**src/rtl/lcd_mmio_ctrl_pkg.sv**
```systemverilog
// lcd_mmio_ctrl_pkg: register map, status bits, FSM states and HD44780 opcodes for the LCD responder.
package lcd_mmio_ctrl_pkg;
    localparam logic [1:0] LCD_DATA   = 2'd0;
    localparam logic [1:0] LCD_CTRL   = 2'd1;
    localparam logic [1:0] LCD_STATUS = 2'd2;

    localparam int ST_BUSY    = 0;
    localparam int ST_FULL    = 1;
    localparam int ST_EMPTY   = 2;
    localparam int ST_OVF     = 3;
    localparam int ST_CNT_LSB = 4;

    typedef enum logic [2:0] {IDLE, SETUP, PULSE, HOLD, WAIT} lcd_state_e;

    localparam logic [7:0] OP_CLEAR    = 8'h01;
    localparam logic [7:0] OP_HOME     = 8'h02;
    localparam logic [7:0] OP_HOME_ALT = 8'h03;

    // A zero-length phase would never reach the exit count, so clamp it to one cycle.
    function automatic logic [31:0] nz(input int unsigned v);
        return (v == 0) ? 32'd1 : 32'(v);
    endfunction
endpackage

```
**src/rtl/lcd_cmd_fifo.sv**
```systemverilog
// lcd_cmd_fifo: synchronous command FIFO with flush; a push on a full FIFO is accepted only alongside a pop.
module lcd_cmd_fifo #(
    parameter int WIDTH = 9,
    parameter int DEPTH = 8
) (
    input  logic                     i_clk,
    input  logic                     i_reset,
    input  logic                     i_push,
    input  logic [WIDTH-1:0]         i_wdata,
    input  logic                     i_pop,
    input  logic                     i_flush,
    output logic [WIDTH-1:0]         o_rdata,
    output logic                     o_full,
    output logic                     o_empty,
    output logic [$clog2(DEPTH):0]   o_count
);
    localparam int AW = $clog2(DEPTH);
    localparam int CW = AW + 1;

    logic [WIDTH-1:0] mem [DEPTH];
    logic [AW-1:0]    wr_ptr, rd_ptr;
    logic             do_push, do_pop;

    assign o_full  = (o_count == CW'(DEPTH));
    assign o_empty = (o_count == '0);
    assign o_rdata = mem[rd_ptr];
    assign do_pop  = i_pop && !o_empty;
    assign do_push = i_push && (!o_full || do_pop);

    always_ff @(posedge i_clk)
        if (do_push && !i_flush) mem[wr_ptr] <= i_wdata;

    always_ff @(posedge i_clk or negedge i_reset) begin
        if (!i_reset) begin
            wr_ptr  <= '0;
            rd_ptr  <= '0;
            o_count <= '0;
        end else if (i_flush) begin
            wr_ptr  <= '0;
            rd_ptr  <= '0;
            o_count <= '0;
        end else begin
            wr_ptr  <= do_push ? wr_ptr + AW'(1) : wr_ptr;
            rd_ptr  <= do_pop ? rd_ptr + AW'(1) : rd_ptr;
            o_count <= o_count + CW'(do_push) - CW'(do_pop);
        end
    end
endmodule

```
**src/rtl/lcd_mmio_ctrl.sv**
```systemverilog
// lcd_mmio_ctrl: memory-mapped HD44780 responder; queued bytes are played out with setup/pulse/hold/exec timing.
module lcd_mmio_ctrl
    import lcd_mmio_ctrl_pkg::*;
#(
    parameter logic [31:0] BASE_ADDR      = 32'h1000_5000,
    parameter int unsigned FIFO_DEPTH     = 8,
    parameter int unsigned SETUP_CYC      = 2,
    parameter int unsigned EN_HIGH_CYC    = 12,
    parameter int unsigned HOLD_CYC       = 2,
    parameter int unsigned EXEC_CYC       = 2000,
    parameter int unsigned CLEAR_EXEC_CYC = 80000
) (
    input  logic        i_clk,
    input  logic        i_reset,
    input  logic [31:0] i_lsu_addr,
    input  logic [31:0] i_st_data,
    input  logic        i_lsu_wren,
    input  logic [2:0]  i_func3,
    output logic [31:0] o_ld_data,
    output logic [31:0] o_io_lcd
);
    localparam int CW = $clog2(FIFO_DEPTH) + 1;

    lcd_state_e    state, state_d;
    logic [31:0]   cnt, cnt_d, cnt32;
    logic          on, ovf, rs_q, long_wait;
    logic [7:0]    data_q;
    logic          hit, wr, push_req, ctrl_wr, flush, pop;
    logic [1:0]    off;
    logic          full, empty;
    logic [8:0]    head;
    logic [CW-1:0] count;
    logic [3:0]    cnt_disp;
    logic [31:0]   status;
    logic          unused_bits;

    assign unused_bits = ^{i_st_data[31:9], i_lsu_addr[1:0]};
    assign hit       = (i_lsu_addr[31:4] == BASE_ADDR[31:4]);
    assign off       = i_lsu_addr[3:2];
    assign wr        = i_lsu_wren && hit;
    assign push_req  = wr && (off == LCD_DATA);
    assign ctrl_wr   = wr && (off == LCD_CTRL);
    assign flush     = ctrl_wr && i_st_data[1];
    assign pop       = (state == IDLE) && on && !empty;
    assign long_wait = !rs_q && (data_q == OP_CLEAR || data_q == OP_HOME || data_q == OP_HOME_ALT);

    lcd_cmd_fifo #(.WIDTH(9), .DEPTH(FIFO_DEPTH)) u_fifo (
        .i_clk   (i_clk),
        .i_reset (i_reset),
        .i_push  (push_req),
        .i_wdata (i_st_data[8:0]),
        .i_pop   (pop),
        .i_flush (flush),
        .o_rdata (head),
        .o_full  (full),
        .o_empty (empty),
        .o_count (count)
    );

    always_ff @(posedge i_clk or negedge i_reset) begin
        if (!i_reset) begin
            state  <= IDLE;
            cnt    <= '0;
            on     <= 1'b0;
            ovf    <= 1'b0;
            rs_q   <= 1'b0;
            data_q <= '0;
        end else begin
            state <= state_d;
            cnt   <= cnt_d;
            on    <= ctrl_wr ? i_st_data[0] : on;
            ovf   <= (ctrl_wr && i_st_data[2]) ? 1'b0 : (ovf || (push_req && full && !pop));
            if (pop) {rs_q, data_q} <= head;
        end
    end

    // Each phase reloads the down-counter on entry and exits when it reaches 1.
    always_comb begin
        state_d = state;
        cnt_d   = cnt - 32'd1;
        case (state)
            IDLE:  begin
                cnt_d = cnt;
                if (pop) begin state_d = SETUP; cnt_d = nz(SETUP_CYC); end
            end
            SETUP: if (cnt == 32'd1) begin state_d = PULSE; cnt_d = nz(EN_HIGH_CYC); end
            PULSE: if (cnt == 32'd1) begin state_d = HOLD;  cnt_d = nz(HOLD_CYC); end
            HOLD:  if (cnt == 32'd1) begin
                state_d = WAIT;
                cnt_d   = long_wait ? nz(CLEAR_EXEC_CYC) : nz(EXEC_CYC);
            end
            WAIT:  if (cnt == 32'd1) begin state_d = IDLE; cnt_d = '0; end
            default: begin state_d = IDLE; cnt_d = '0; end
        endcase
    end

    assign cnt32    = 32'(count);
    assign cnt_disp = (cnt32 > 32'd15) ? 4'hF : cnt32[3:0];

    always_comb begin
        status                          = '0;
        status[ST_BUSY]                 = (state != IDLE);
        status[ST_FULL]                 = full;
        status[ST_EMPTY]                = empty;
        status[ST_OVF]                  = ovf;
        status[ST_CNT_LSB+3:ST_CNT_LSB] = cnt_disp;
    end

    assign o_ld_data = !(hit && i_func3 == 3'b010) ? 32'd0 :
                       (off == LCD_CTRL)   ? {31'd0, on} :
                       (off == LCD_STATUS) ? status : 32'd0;
    assign o_io_lcd  = {on, 20'd0, (state == PULSE), rs_q, 1'b0, data_q};
endmodule
```
**config.mk**
```make
export PLATFORM = ihp-sg13g2
export DESIGN_NAME = lcd_mmio_ctrl
export DESIGN_NICKNAME = d
export VERILOG_FILES = /design/src/rtl/lcd_mmio_ctrl_pkg.sv /design/src/rtl/lcd_cmd_fifo.sv /design/src/rtl/lcd_mmio_ctrl.sv
export SDC_FILE = /design/constraint.sdc
export NUM_CORES = 1
export LEC_CHECK = 0
export BUFFER_PORTS_ARGS = -buffer_cell sg13g2_buf_1
export CELL_PAD_IN_SITES_DETAIL_PLACEMENT = 2
export CELL_PAD_IN_SITES_GLOBAL_PLACEMENT = 2
export CORE_ASPECT_RATIO = 0.7
export CORE_MARGIN = 22
export CORE_UTILIZATION = 39
export CTS_CLUSTER_DIAMETER = 30
export DETAILED_ROUTE_END_ITERATION = 10
export GPL_TIMING_DRIVEN = 0
export PLACE_DENSITY_LB_ADDON = 0.1
export SLEW_MARGIN = 10
export SYNTH_ARGS = -nofsm -noshare
export SYNTH_HDL_FRONTEND = slang
export SYNTH_SLANG_ARGS = --single-unit
```
**constraint.sdc**
```tcl
create_clock -name i_clk -period 1.7 [get_ports i_clk]
set_clock_uncertainty 0.1 [all_clocks]
set_input_delay 0.17 -clock i_clk [delete_from_list [all_inputs] [get_ports i_clk]]
set_output_delay 0.17 -clock i_clk [all_outputs]
set_load 0.02 [all_outputs]
```
; After elaboration in Yosys (flattened, before gate mapping)
; Memories as Yosys holds them, arrays and structs flattened. A register that Yosys moved wholly into a read port is not among the register bits.
; Index checks and enable logic that the tools add are counted.
[word_totals]
reg_bits = 47
ramBits = 72
inputBits = 70
out_inout_bits = 64
wordCells = 88
n_memories = 1
[classes]
add_sub_neg = 5
magnitude_cmp = 1
n_eq_ne = 18
muxes = 25
n_reduce_logical = 31
[mem_list]
columns = memory, words, word_bits, read_ports, rd_clocked_by_memory_dff, write_ports, line
row1 = u_fifo.mem, 8, 9, 1, 1, 1, lcd_cmd_fifo.sv:20  ; logic [WIDTH-1:0] mem [DEPTH];
[op_table]
columns = op, count
row1 = $mux W32, 5
row2 = $pmux W32 S5, 1
row3 = $eq A32 B1 Y1 const B, 1
row4 = $sub A32 B1 Y32 const B, 1
row5 = $eq A28 B25 Y1 const B, 1
row6 = $mux W3, 9
row7 = $mux W8, 3
row8 = $mux W17, 1
row9 = $eq A8 B2 Y1 const B, 2
row10 = $pmux W3 S5, 1
row11 = $logic_and A1 B1 Y1, 14
row12 = $eq A3 B2 Y1 const B, 3
row13 = $eq A8 B1 Y1 const B, 1
row14 = $mux W4, 2
row15 = $ne A2 B2 Y1 const B, 4
row16 = $add A3 B1 Y3 const B, 2
row17 = $logic_not A1 Y1, 6
row18 = $reduce_and A5 Y1, 1
row19 = $add A4 B1 Y4, 1
row20 = $eq A4 B4 Y1 const B, 1
row21 = $gt A4 B4 Y1 const B, 1
row22 = $logic_not A4 Y1, 1
row23 = $logic_or A1 B1 Y1, 4
row24 = $reduce_bool A2 Y1, 2
row25 = other kinds (10), 12

; Longest topological paths before layout
; Gate-level depths: netlist of run 1.
[logic_depth]
depth_word = 9
mapped_depth = 9
ltp_nobuf = 5

; By module
; From an unflattened synthesis of run 1, not the netlist that was laid out.
[hier_totals]
cells_unflattened = 628
hier_area_um2 = 12363.1
[modules_own_cells]
columns = module, instances, cells_each, area_per_inst_um2, seq_area_each_um2
row1 = lcd_cmd_fifo, 1, 271, 7183.2, 4017.1
row2 = lcd_mmio_ctrl, 1, 357, 5179.8, 2253.5

; Least setup slack after synthesis of run 1
; No wires, ideal clock.
[synth_timing]
kind = input -> register
from = input i_lsu_addr[12]
to = memory u_fifo.mem[4][1]
setup_time_ns = 0.122
arrival_ns = 1.223
t_required_ns = 1.478
setup_slack_ns = 0.255
stages = 8
path_buffers = 3
path_cell_list = nor2b_1 > nand4_1 > buf_2 > or4_1 > buf_4 > nor4_2 > buf_4 > mux2_1
[synth_via]
elab_chain_len = 8
word_cells_on_any_way = 10
classes_between = eq/ne: 1 / mux: 2 / reduce/logical: 7
[synth_rtl]
columns = item, line
row1 = "start, declared", lcd_mmio_ctrl.sv:15  ; input logic [31:0] i_lsu_addr,
row2 = $eq A28 B25 Y1 *, lcd_mmio_ctrl.sv:38  ; assign hit = (i_lsu_addr[31:4] == BASE_ADDR[31:4]);
row3 = $logic_and A1 B1 Y1 *, lcd_mmio_ctrl.sv:40  ; assign wr = i_lsu_wren && hit;
row4 = $logic_and A1 B1 Y1, lcd_mmio_ctrl.sv:42  ; assign ctrl_wr = wr && (off == LCD_CTRL);
row5 = $logic_and A1 B1 Y1, lcd_mmio_ctrl.sv:43  ; assign flush = ctrl_wr && i_st_data[1];
row6 = $logic_not A1 Y1, lcd_cmd_fifo.sv:31  ; if (do_push && !i_flush) mem[wr_ptr] <= i_wdata;
row7 = $logic_and A1 B1 Y1 *, lcd_cmd_fifo.sv:31
row8 = $mux W1 *, lcd_cmd_fifo.sv:31
row9 = $mux W1 (not written as such) *, lcd_cmd_fifo.sv:31
row10 = "end, declared", lcd_cmd_fifo.sv:20
; Mark *: on every way between the ends. The rest lies on a longest branch, timed or not.

; Final worst setup path of run 1
[layout_timing]
from = register cnt[0]
to = register cnt[27]
[layout_via]
elab_chain_len = 3
word_cells_on_any_way = 7
classes_between = add/sub: 1 / eq/ne: 1 / mux: 5
[layout_rtl]
columns = item, line
row1 = "start, declared", lcd_mmio_ctrl.sv:25  ; logic [31:0] cnt, cnt_d, cnt32;
row2 = "start signal, assigned", lcd_mmio_ctrl.sv:70  ; cnt <= cnt_d;
row3 = $sub A32 B1 Y32 or $eq A32 B1 Y1 (tied branches), -
row4 = "$mux W32, on equally long branches", -
row5 = $pmux W32 S5 *, lcd_mmio_ctrl.sv:81  ; case (state)
; Marked as above.
; A chain may end at the register's enable or synchronous reset.

==> Implementation_results.wiki, run 1 <==
{| class="wikitable"
! Metric !! Value
|-
| Register-to-register setup slack || 0.07 ns
|-
| Mapped Cells || 672
|-
| Hold/Removal Path Class || primary input to flop
|-
| Worst-margin pin slew || 0.3773 ns
|-
| Hold Crit Depth || 2
|-
| Width of the die || 260.2 um
|-
| Cell Area, Synth || 12760 um^2
|-
| Part of the Yosys area used for sequential elements || 49.13%
|-
| Floorplan die height || 195.4 um
|-
| Crit share post-route || 95.97%
|-
| Avg WL per Cell || 34.54 um
|-
| CTS Buf Count || 49
|-
| Number of buffers between clock root and the deepest sink || 3
|-
| Kind of capture point of the worst setup path || flop
|-
| Slew Limit Fails || 0
|-
| Post-synthesis area per instance || 18.99 um^2
|-
| Setup-failing EPs final || 0
|-
| Total cell area at the placement stage || 14300 um^2
|-
| Source-to-sink clock delay at the later pin of the worst-skew pair || 0.37 ns
|-
| HPWL Detailed || 24.73 mm
|-
| Initial Utilization || 40.09%
|-
| First drt pass iteration count || 4
|-
| Wire length of the first global-routing pass || 50.07 mm
|-
| Start point of the worst min-delay path || i_st_data[3]
|-
| Number of antenna diodes || 0
|-
| Vias || 5737
|-
| Detailed Route Iter0 Violations || 210
|-
| Setup Slack @ Placement || -0.4738 ns
|-
| Outcome || finished, violations left
|-
| Sink Count || 128
|-
| Worst-path maximum fanout || 8
|-
| Yosys reg bits || 128
|-
| Worst reg-to-reg path cell count || 10
|-
| CTS tree || built
|-
| Total congestion overflow || 0
|-
| Power density cells || 503.7 nW/um^2
|-
| Count of antenna-violating nets left after detailed routing || 0
|-
| Total of max-cap violations || 0
|-
| DR vias/cell || 5.970
|-
| Routability congestion estimate || 0.5641
|-
| Overall fraction of global-route tracks in use || 8.613%
|-
| Core footprint || 31840 um^2
|-
| Final cell area excluding filler cells || 16290 um^2
|-
| Violations in the final reports || max-fanout violations
|-
| Metal4 wirelength from detailed routing || 329 um
|-
| Initial antenna violation count || 0
|-
| Post-layout net count || 1033
|-
| Synth warn || 1
|-
| Tap cells || 0
|-
| Detailed-route DRC error count || 0
|-
| Worst-case vdd ir drop || 8.953 mV
|-
| Endpoint required time on the critical path || 1.86 ns
|-
| Arrival time of the worst setup path || 1.79 ns
|-
| Total Routed Length || 33.20 mm
|-
| Worst slew margin || 84.95%
|-
| Number of max-fanout violations in the final report || 1
|-
| PnR worst setup slack || 0.06852 ns
|-
| Die outline area || 50840 um^2
|-
| Fmax || 612.9 MHz
|-
| Startpoint of the worst register-to-register path || cnt[0]
|-
| I/O pin cnt || 134
|-
| Critical R2R Capture || cnt[27]
|-
| Yosys cell types || 35
|-
| Post-route minimum period || 1.631 ns
|-
| Placement Rows || 39
|-
| Routed wire length on Metal3 || 14.83 mm
|-
| Count of port buffers added during placement || 53
|-
| Maximum number of pins on one net before global-route repair || 17
|-
| Metal2 layer wirelength in the final routing || 18.04 mm
|-
| Worst setup path class || flop to flop
|-
| Number of global-route vias before repair || 6496
|-
| CTS H-tree depth || 5
|-
| Area added between synthesis and finish || 27.62%
|-
| Crit path launch type || flop
|-
| Leakage || 1061 nW
|-
| Filler instances || 1946
|-
| Clock transition at path regs || 0.03 ns
|-
| Hold EP || u_fifo.mem[2][3]
|-
| Root buf cell || sg13g2_buf_8
|-
| Total negative slack for setup checks || 0 ns
|-
| Post-route worst hold slack || 0.02914 ns
|-
| Hold violation count in the final report || 0
|-
| Share of final-layout standard cells stronger than drive strength 1 || 13.94%
|}
## registers in the layout, indices dropped and copies added (netlist names)
name            count
state               3
on                  1
u_fifo.o_count      4
cnt                32
u_fifo.mem         72
data_q              8
ovf                 1
u_fifo.rd_ptr       3
rs_q                1
u_fifo.wr_ptr       3
## area by class of cell
class	count	area [um^2]	share of cell area (%)
buffer	105	923.5	5.669
timing repair buffer	127	1147	7.039
inverter	13	70.76	0.4344
multi-input combinational	422	5523	33.91
tie	117	849.1	5.213
clock buffer	49	1504	9.234
sequential	128	6272	38.51
## repair_timing
| action | CTS | global route |
|---|---|---|
| pin swaps | 6 | 7 |
| setup buffers | 11 | 10 |
| gates resized for setup | 27 | 23 |
| hold endpoints to repair | 19 | 0 |
| cloned | 0 | 0 |
| hold buffers | 9 | 0 |
| endpoints found under the setup margin | 104 | 107 |
## cell families (layout without fill, tap and decap cells)
family | after synthesis | count (layout) | synth area share (%)
simple gates | 225 | 225 | 17.93
flops | 128 | 128 | 49.13
compound gates | 87 | 87 | 6.593
xor+xnor | 4 | 4 | 0.4549
mux | 106 | 106 | 17.90
other cells | 2 | 117 | 0.1137
buf+inv | 120 | 294 | 7.889
## per-layer routing
layer / vias up / share of wire (%) / GRT usage [%]
Metal1: 2929 / - / -
Metal2: 2765 / 54 / 20.97
Metal3: 43 / 45 / 14.00
Metal4: 0 / 0.99 / 0.2643
Metal5: - / 0 / 0
## per-stage QoR
| step | util [%] | cells | total power, mW |
|---|---|---|---|
| CTS | 50.58 | 953 | 8.205 |
| detailed placement | 44.92 | 884 | 4.251 |
| floorplan | - | 787 | 4.193 |
| global placement | 43.91 | 840 | 4.242 |
| finish | 51.16 | 961 | 8.206 |
| global route | 51.16 | 961 | 8.404 |
## power by group
part / switching, mW / total, mW / internal, mW
Clock: 1.17 / 3.95 / 2.79
Combinational: 0.136 / 0.188 / 0.0524
Sequential: 0.00000687 / 4.06 / 4.06
## critical path, stage by stage, from the launching register on
cell and delay, ns:
sg13g2_dfrbpq_1 0.18, sg13g2_buf_8 0.08, sg13g2_nor4_2 0.14, sg13g2_buf_2 0.14, sg13g2_nand3_1 0.10, sg13g2_buf_2 0.14, sg13g2_buf_4 0.09, sg13g2_buf_1 0.15
sg13g2_nor4_1 0.18, sg13g2_o21ai_1 0.09, sg13g2_a21o_1 0.12
## worst max-delay path by stage
stage                              start          endpoint  slack, ns  cells after the start
final                             cnt[0]           cnt[27]       0.07                     10
after global routing              cnt[0]           cnt[29]      -0.02                     10
after CTS                       state[0]           cnt[17]      0.006                     10
after detailed placement        state[0]  u_fifo.mem[1][7]      -0.47                     11
after global placement           i_reset         data_q[6]      -0.25                      1
after floorplan           i_lsu_addr[12]  u_fifo.mem[4][1]       0.25                      8
## synth_stat cells (all sizes together)
cell,instances,area [um^2]
a22oi,8,86.79
a21o,9,114.3
nor2,33,239.5
and3,2,25.40
nor3,20,210.5
nand3,20,181.4
tielo,1,7.258
nor2b,17,154.2
or2,4,36.29
a221oi,1,14.52
o21ai,45,408.2
or3,6,76.20
xnor2,4,58.06
nand4,9,97.98
nand2,31,232.2
mux4,18,685.8
and2,25,226.8
mux2,88,1598
dfrbpq,128,6271
inv,13,70.76
nand2b,12,108.9
a21oi,24,217.7
nand3b,1,12.70
buf,107,936.2
tiehi,1,7.258
nor4,33,511.7
or4,6,87.09
and4,6,87.09
## cells in the final DEF (no fill, tap or decap), drive strengths merged, types with 8 or more instances in the layout
cell,netlist,final
a21o,9,9
a21oi,24,24
a22oi,8,8
and2,25,25
buf,107,272
dfrbpq,128,128
dlygate4sd3,0,9
inv,13,13
mux2,88,88
mux4,18,18
nand2,31,31
nand2b,12,12
nand3,20,20
nand4,9,9
nor2,33,33
nor2b,17,17
nor3,20,20
nor4,33,33
o21ai,45,45
tiehi,1,72
tielo,1,45
Power figures use the tool's default switching activity.
==> run 2, diff against run 1 <==
CAP_MARGIN = 20   (was not set)
CELL_PAD_IN_SITES_DETAIL_PLACEMENT = not set   (was 2)
CELL_PAD_IN_SITES_GLOBAL_PLACEMENT = not set   (was 2)
CORE_UTILIZATION = 57   (was 39)
PLACE_DENSITY = 0.82   (was not set)
PLACE_DENSITY_LB_ADDON = not set   (was 0.1)
==> Implementation_results.wiki, run 2 (synthesized netlist as in run 1, its figures left out) <==
{| class="wikitable"
! Metric !! Value
|-
| Detailed-route DRC error count || 0 (unchanged)
|-
| Total Routed Length || 29.48 mm (was 33.20 mm)
|-
| Power density cells || 503.4 nW/um^2 (was 503.7 nW/um^2)
|-
| Hold violation count in the final report || 0 (unchanged)
|-
| Vias || 6023 (was 5737)
|-
| CTS tree || built (unchanged)
|-
| Logic depth of the worst path, buffers included || 7 (was 10)
|-
| Total of max-cap violations || 0 (unchanged)
|-
| Core footprint || 21600 um^2 (was 31840 um^2)
|-
| Register-to-register setup slack || 0.06 ns (was 0.07 ns)
|-
| Count of antenna-violating nets left after detailed routing || 0 (unchanged)
|-
| Arrival time of the worst setup path || 1.78 ns (was 1.79 ns)
|-
| Fmax || 610.1 MHz (was 612.9 MHz)
|-
| Avg WL per Cell || 30.93 um (was 34.54 um)
|-
| Leakage || 473.0 nW (was 1061 nW)
|-
| Share of final-layout standard cells stronger than drive strength 1 || 13.96% (was 13.94%)
|-
| Source-to-sink clock delay at the later pin of the worst-skew pair || 0.37 ns (about the same)
|-
| Highest-delay cell along the critical path || sg13g2_mux4_1 (was sg13g2_dfrbpq_1)
|-
| CTS Buf Count || 49 (unchanged)
|-
| Routed wire length on Metal3 || 13.00 mm (was 14.83 mm)
|-
| Switching share of power || 15.48% (was 15.89%)
|-
| Count of port buffers added during placement || 53 (unchanged)
|-
| Worst-path maximum fanout || 8 (unchanged)
|-
| Tap cells || 0 (unchanged)
|-
| Largest register by flop count || u_fifo.mem (unchanged)
|-
| Sink Count || 128 (unchanged)
|-
| Most used cell, CP || sg13g2_buf_2 (unchanged)
|-
| Worst reg-to-reg path cell count || 7 (was 10)
|-
| DR vias/cell || 6.320 (was 5.970)
|-
| Multi-input gate area || 5514 um^2 (was 5523 um^2)
|-
| Number of global-route vias before repair || 6012 (was 6496)
|-
| Metal4 wirelength from detailed routing || 1.487 mm (was 329 um)
|-
| Number of cells in the design after placement || 885 (was 884)
|-
| Metal2 layer wirelength in the final routing || 14.95 mm (was 18.04 mm)
|-
| Width of the die || 222.9 um (was 260.2 um)
|-
| Worst setup path class || flop to flop (unchanged)
|-
| Layout Cells excl Fill || 953 (was 961)
|-
| Hold/Removal Path Class || primary input to flop (unchanged)
|-
| Clock transition at path regs || 0.02 ns (was 0.03 ns)
|-
| Post-layout net count || 1025 (was 1033)
|-
| Kind of capture point of the worst setup path || flop (unchanged)
|-
| Largest register FFs || 72 (unchanged)
|-
| Total congestion overflow || 0 (unchanged)
|-
| Maximum number of pins on one net before global-route repair || 17 (unchanged)
|-
| Filler instances || 835 (was 1946)
|-
| Top flop regs || u_fifo.mem: 72 flops, cnt: 32 flops, data_q: 8 flops (unchanged)
|-
| Share of the core filled with cells in the final layout || 75.07% (was 51.16%)
|-
| Crit path launch type || flop (unchanged)
|-
| Worst-margin pin slew || 0.4006 ns (was 0.3773 ns)
|-
| Violations in the final reports || max-fanout violations (unchanged)
|-
| Number of antenna diodes || 0 (unchanged)
|-
| Outcome || finished, violations left (unchanged)
|-
| Ordered cell list for the critical path || buf_1 -> buf_2 -> buf_2 -> buf_4 -> mux4_1 -> a21oi_1 -> o21ai_1 (was buf_8 -> nor4_2 -> buf_2 -> nand3_1 -> buf_2 -> buf_4 -> buf_1 -> nor4_1 -> o21ai_1 -> a21o_1)
|-
| Worst-case vdd ir drop || 6.073 mV (was 8.953 mV)
|-
| Area added between synthesis and finish || 27.02% (was 27.62%)
|-
| CTS H-tree depth || 5 (unchanged)
|-
| Die outline area || 37710 um^2 (was 50840 um^2)
|-
| Family of cells with the greatest summed delay on the critical path || buffers and inverters (unchanged)
|-
| Number of max-fanout violations in the final report || 1 (unchanged)
|-
| Floorplan die height || 169.2 um (was 195.4 um)
|-
| Overall fraction of global-route tracks in use || 10.19% (was 8.613%)
|-
| Root buf cell || sg13g2_buf_8 (unchanged)
|-
| Endpoint required time on the critical path || 1.84 ns (was 1.86 ns)
|-
| Switching power || 1.264 mW (was 1.304 mW)
|-
| Area used by sequential logic in the layout || 6272 um^2 (unchanged)
|-
| Post-route minimum period || 1.639 ns (was 1.631 ns)
|-
| Total negative slack for setup checks || 0 ns (unchanged)
|-
| Part of the total power dissipated in sequential elements || 49.8% (was 49.5%)
|-
| Setup-failing EPs final || 0 (unchanged)
|-
| Highest-count cells in the layout ignoring fill and taps || sg13g2_buf_1, sg13g2_dfrbpq_1, sg13g2_mux2_1, sg13g2_tiehi (unchanged)
|-
| Slew Limit Fails || 0 (unchanged)
|-
| Clock group share of total power || 48.0% (was 48.2%)
|-
| Critical R2R Capture || data_q[2] (was cnt[27])
|-
| Combinational cell fraction of total power || 2.2% (was 2.3%)
|-
| Detailed Route Iter0 Violations || 348 (was 210)
|-
| Internal power summed over all cells || 6.897 mW (was 6.901 mW)
|-
| Leading cell type in the layout, fill and taps excluded || sg13g2_buf_1 (unchanged)
|-
| I/O pin cnt || 134 (unchanged)
|-
| Routability congestion estimate || 0.5336 (was 0.5641)
|-
| Startpoint of the worst register-to-register path || u_fifo.rd_ptr[2] (was cnt[0])
|-
| Maximum single-stage delay on the critical path || 0.26 ns (was 0.18 ns)
|-
| Placement Rows || 32 (was 39)
|-
| Wire length of the first global-routing pass || 43.80 mm (was 50.07 mm)
|-
| Worst slew margin || 84.03% (was 84.95%)
|-
| Launch point of the critical path || u_fifo.rd_ptr[2] (was cnt[0])
|-
| Crit share post-route || 96.41% (was 95.97%)
|-
| Initial Utilization || 59.10% (was 40.09%)
|-
| Critical path buffer and inverter count || 4 (was 5)
|-
| HPWL Detailed || 21.12 mm (was 24.73 mm)
|-
| First drt pass iteration count || 4 (unchanged)
|-
| Capture point of the worst path || data_q[2] (was cnt[27])
|-
| Number of buffers between clock root and the deepest sink || 3 (unchanged)
|-
| Initial antenna violation count || 0 (unchanged)
|}
## run 2: cell types whose count changed in the layout (fill, tap and decap cells not counted), sizes merged
cell	previous run	this run
buf	272	266
dlygate4sd3	9	7
## run 2: cell type report
cell class	instances	share of cell area, %
Clock buffer	49	9.277
Inverter	13	0.4364
Multi-Input combinational cell	422	34.01
Timing Repair Buffer	118	6.580
Sequential cell	128	38.69
Tie cell	117	5.237
Buffer	106	5.774
## run 2: timing repair
| action | in CTS | in global routing |
|---|---|---|
| setup buffers | 7 | 6 |
| pin swaps | 5 | 5 |
| hold endpoints to repair | 25 | 0 |
| setup endpoints to repair | 99 | 84 |
| hold buffers | 7 | 0 |
| gates resized for setup | 23 | 24 |
## run 2: routing by layer
layer   track usage [%]  part of all wire, %  vias to the layer above
Metal1                -                    -                     2914
Metal2            25.34                   51                     2854
Metal3            16.21                   44                      250
Metal4           0.2000                  5.0                        5
Metal5                0                 0.15                        -
## run 2: per-stage QoR
step | power, mW | setup slack [ns] | instance area [um^2] | hold slack, ns
final | 8.161 | 0.06097 | 16210 | 0.009625
after CTS | 8.150 | 0.009058 | 16050 | 0.001174
after floorplan | 4.193 | 0.2548 | 13600 | 0.1670
after detailed placement | 4.246 | -0.4345 | 14310 | 0.1925
after global placement | 4.237 | -0.1327 | 13980 | 0.1861
after global routing | 8.345 | -0.01444 | 16210 | 0.005846
## run 2: power groups by stage
stage / Combinational (mW) / Clock (mW) / Sequential (mW)
after CTS: 0.161 / 3.93 / 4.06
after detailed placement: 0.151 / 0 / 4.09
final: 0.180 / 3.92 / 4.06
after global placement: 0.139 / 0 / 4.10
after global routing: 0.199 / 4.08 / 4.06
after floorplan: 0.0973 / 0 / 4.10
## run 2: worst min path at each step
stage | from | slack (ns) | depth (start not counted) | to
floorplan | i_reset | 0.17 | 0 | cnt[0]
global placement | data_q[5] | 0.19 | 2 | data_q[5]
detailed placement | data_q[3] | 0.19 | 2 | data_q[3]
CTS | i_st_data[6] | 0.001 | 2 | u_fifo.mem[2][6]
global route | i_st_data[6] | 0.006 | 2 | u_fifo.mem[5][6]
finish | i_st_data[6] | 0.01 | 2 | u_fifo.mem[2][6]
==> run 3, diff against run 2 <==
ABC_AREA = 1   (was not set)
PLACE_DENSITY = 0.83   (was 0.82)
==> Implementation_results.wiki, run 3 <==
{| class="wikitable"
! Metric !! Value
|-
| Switching share of power || 17.24% (was 15.48%)
|-
| Width of the die || 221.3 um (was 222.9 um)
|-
| Top flop regs || u_fifo.mem: 72 flops, cnt: 32 flops, data_q: 8 flops (unchanged)
|-
| Share of the synthesized area in the top cell type || 50.01% (was 49.13%)
|-
| Arrival time of the worst setup path || 1.79 ns (was 1.78 ns)
|-
| Total of max-cap violations || 0 (unchanged)
|-
| Total Routed Length || 30.14 mm (was 29.48 mm)
|-
| Detailed Route Iter0 Violations || 356 (was 348)
|-
| CTS tree || built (unchanged)
|-
| Number of buffers between clock root and the deepest sink || 3 (unchanged)
|-
| Part of the total power dissipated in sequential elements || 48.2% (was 49.8%)
|-
| Clock transition at path regs || 0.02 ns (about the same)
|-
| Leakage || 439.6 nW (was 473.0 nW)
|-
| Worst-case vdd ir drop || 10.11 mV (was 6.073 mV)
|-
| Outcome || finished, violations left (unchanged)
|-
| Crit path launch type || flop (unchanged)
|-
| Share of final-layout standard cells stronger than drive strength 1 || 14.27% (was 13.96%)
|-
| I/O pin cnt || 134 (unchanged)
|-
| Yosys reg bits || 128 (unchanged)
|-
| Initial Utilization || 58.53% (was 59.10%)
|-
| Part of the Yosys area used for sequential elements || 50.01% (was 49.13%)
|-
| Worst setup path class || flop to flop (unchanged)
|-
| Floorplan die height || 168.1 um (was 169.2 um)
|-
| Multi-input gate area || 5115 um^2 (was 5514 um^2)
|-
| Sink Count || 128 (unchanged)
|-
| Maximum number of pins on one net before global-route repair || 17 (unchanged)
|-
| Share of the core filled with cells in the final layout || 75.91% (was 75.07%)
|-
| Number of global-route vias before repair || 6785 (was 6012)
|-
| Worst slew margin || 84.99% (was 84.03%)
|-
| Setup-failing EPs final || 0 (unchanged)
|-
| Fmax || 599.9 MHz (was 610.1 MHz)
|-
| HPWL Detailed || 21.71 mm (was 21.12 mm)
|-
| Yosys cell types || 35 (unchanged)
|-
| Highest-count cells in the layout ignoring fill and taps || sg13g2_buf_1, sg13g2_o21ai_1, sg13g2_nand2_1, sg13g2_dfrbpq_1, sg13g2_inv_1 (was sg13g2_buf_1, sg13g2_dfrbpq_1, sg13g2_mux2_1, sg13g2_tiehi)
|-
| Source-to-sink clock delay at the later pin of the worst-skew pair || 0.36 ns (was 0.37 ns)
|-
| Count of port buffers added during placement || 63 (was 53)
|-
| Vias || 6684 (was 6023)
|-
| Internal power summed over all cells || 7.030 mW (was 6.897 mW)
|-
| Overall fraction of global-route tracks in use || 10.76% (was 10.19%)
|-
| Switching power || 1.465 mW (was 1.264 mW)
|-
| Tap cells || 0 (unchanged)
|-
| Crit share post-route || 98.06% (was 96.41%)
|-
| Combinational cell fraction of total power || 5.9% (was 2.2%)
|-
| Final cell area excluding filler cells || 16260 um^2 (was 16210 um^2)
|-
| Post-synthesis area per instance || 14.84 um^2 (was 18.99 um^2)
|-
| Area share of xor/xnor cells in the synthesized design || 0.6946% (was 0.4549%)
|-
| Post-route minimum period || 1.667 ns (was 1.639 ns)
|-
| Hold/Removal Path Class || primary input to flop (unchanged)
|-
| Cell Area, Synth || 12540 um^2 (was 12760 um^2)
|-
| Filler instances || 913 (was 835)
|-
| Post-route worst hold slack || 0.02933 ns (was 0.009625 ns)
|-
| Wire length of the first global-routing pass || 46.16 mm (was 43.80 mm)
|-
| Worst-path maximum fanout || 8 (unchanged)
|-
| Largest family of logic cells by synthesized area || simple AND/OR/NAND/NOR gates (unchanged)
|-
| Root buf cell || sg13g2_buf_8 (unchanged)
|-
| Hold violation count in the final report || 0 (unchanged)
|-
| Initial antenna violation count || 0 (unchanged)
|-
| RSZ-0062 raised after global routing || true
|-
| DR vias/cell || 5.782 (was 6.320)
|-
| Routability congestion estimate || 0.5758 (was 0.5336)
|-
| Leading cell types by total area after synthesis || sg13g2_dfrbpq_1, sg13g2_o21ai_1, sg13g2_nand2_1 (was sg13g2_dfrbpq_1, sg13g2_mux2_1, sg13g2_mux4_1)
|-
| Prevailing post-synth register cell || sg13g2_dfrbpq_1 (unchanged)
|-
| Leading cell type in the layout, fill and taps excluded || sg13g2_buf_1 (unchanged)
|-
| Share of the synthesized area in compound gates (AO/OA/AOI/OAI) || 13.48% (was 6.593%)
|-
| Placement Rows || 32 (unchanged)
|-
| Endpoint required time on the critical path || 1.83 ns (was 1.84 ns)
|-
| Area added between synthesis and finish || 29.69% (was 27.02%)
|-
| Simple logic cell fraction of the synthesized area || 23.80% (was 17.93%)
|-
| Layout Cells excl Fill || 1156 (was 953)
|-
| Power density cells || 522.4 nW/um^2 (was 503.4 nW/um^2)
|-
| Die outline area || 37200 um^2 (was 37710 um^2)
|-
| Area used by sequential logic in the layout || 6278 um^2 (was 6272 um^2)
|-
| Synth cell count leaders || sg13g2_nand2_1, sg13g2_dfrbpq_1, sg13g2_o21ai_1 (was sg13g2_dfrbpq_1, sg13g2_mux2_1, sg13g2_buf_1)
|-
| Most frequent cell after synthesis || sg13g2_nand2_1 (was sg13g2_dfrbpq_1)
|-
| Synth warn || 1 (unchanged)
|-
| Detailed-route DRC error count || 0 (unchanged)
|-
| Slew Limit Fails || 0 (unchanged)
|-
| First drt pass iteration count || 4 (unchanged)
|-
| CTS H-tree depth || 5 (unchanged)
|-
| Largest register by flop count || u_fifo.mem (unchanged)
|-
| Count of antenna-violating nets left after detailed routing || 0 (unchanged)
|-
| Multiplexer share of the synthesized area || 2.315% (was 17.90%)
|-
| Largest register FFs || 72 (unchanged)
|-
| Number of max-fanout violations in the final report || 1 (unchanged)
|-
| Avg WL per Cell || 26.07 um (was 30.93 um)
|-
| Library cell occupying the most area in the post-synthesis netlist || sg13g2_dfrbpq_1 (unchanged)
|-
| Post-layout net count || 1228 (was 1025)
|-
| Clock group share of total power || 45.9% (was 48.0%)
|-
| Kind of capture point of the worst setup path || flop (unchanged)
|-
| CTS Buf Count || 49 (unchanged)
|-
| Number of cells in the design after placement || 1070 (was 885)
|-
| Mapped Cells || 845 (was 672)
|-
| Number of antenna diodes || 0 (unchanged)
|-
| Total cell area at the placement stage || 14170 um^2 (was 14310 um^2)
|-
| Total congestion overflow || 0 (unchanged)
|-
| Violations in the final reports || max-fanout violations (unchanged)
|-
| Core footprint || 21420 um^2 (was 21600 um^2)
|-
| Worst-margin pin slew || 0.3763 ns (was 0.4006 ns)
|}
-- run 3: cell count changes in the layout (fill, tap and decap cells not counted), moves of 19 or more --
cell            delta
sg13g2_nor2_2     +26
sg13g2_inv_1      +60
sg13g2_buf_1      +21
sg13g2_nor2_1     +19
sg13g2_mux2_1     -71
sg13g2_nand3_1    +22
sg13g2_nand2_1    +96
sg13g2_and2_1     -20
sg13g2_o21ai_1    +82
-- run 3: stage by stage --
| step | TNS, ns | worst slack [ns] | power, mW |
|---|---|---|---|
| after floorplan | 0 | 0.2732 | 4.422 |
| after CTS | 0 | 0.0006136 | 8.440 |
| after global routing | -0.3413 | -0.05608 | 8.698 |
| after global placement | -11.01 | -0.2125 | 4.518 |
| final | 0 | 0.03306 | 8.495 |
| after detailed placement | -20.66 | -0.5021 | 4.534 |
-- run 3: worst paths after layout --
check / startpoint / end / slack (ns) / cells after the start
max: state[0] / data_q[1] / 0.03 / 11
min: i_lsu_wren / u_fifo.o_count[3] / 0.03 / 4
max reg2reg: state[0] / data_q[1] / 0.03 / 11
min reg2reg: u_fifo.mem[3][6] / u_fifo.mem[3][6] / 0.19 / 2
max in group asynchronous: i_reset / cnt[17] / 0.36 / 5
min in group asynchronous: i_reset / u_fifo.rd_ptr[1] / 0.35 / 2
-- run 3: what timing repair did --
item                       CTS  global route
gates resized for setup     32            34
setup endpoints to repair   88           101
hold endpoints to repair     4             0
hold buffers                 4             0
setup buffers               19            18
pin swaps                    6            17
-- run 3: logic make-up after synthesis --
family,after synthesis
AOI/OAI and AO/OA,177
muxes,16
xor gates and xnor gates,6
and+or+nand+nor,351
other,2
buffers and inverters,165
DFF,128
-- run 3: cell type report --
| type | instances | area share (%) |
|---|---|---|
| inverters | 79 | 2.733 |
| clock buffers | 49 | 9.249 |
| flip-flops and latches | 128 | 38.60 |
| tie cells | 117 | 5.221 |
| plain buffers | 84 | 4.574 |
| repair buffers | 149 | 8.167 |
| multi-input cells | 550 | 31.45 |
-- run 3: worst max-delay path, cell delays in order (launching register included) --
cell             delay (ns)
sg13g2_dfrbpq_2        0.19
sg13g2_nor3_2          0.12
sg13g2_buf_8           0.10
sg13g2_nand2_2         0.06
sg13g2_inv_2           0.06
sg13g2_nand2_2         0.07
sg13g2_buf_1           0.14
sg13g2_buf_1           0.13
sg13g2_buf_2           0.15
sg13g2_buf_1           0.11
sg13g2_buf_1           0.17
sg13g2_o21ai_1         0.13
-- run 3: metal layers --
metal / track usage (%) / routed length, um
Metal2: 24.46 / 13910
Metal3: 18.80 / 14460
Metal4: 0.3574 / 1706
Metal5: 0 / 63
-- run 3: power by group through the flow --
stage          sequential [mW]  combinational, mW  clock, mW
2_1_floorplan             4.12              0.300          0
3_3_place_gp              4.13              0.392          0
3_5_place_dp              4.12              0.411          0
4_1_cts                   4.09              0.438       3.91
5_1_grt                   4.09              0.547       4.06
6_report                  4.09              0.499       3.90
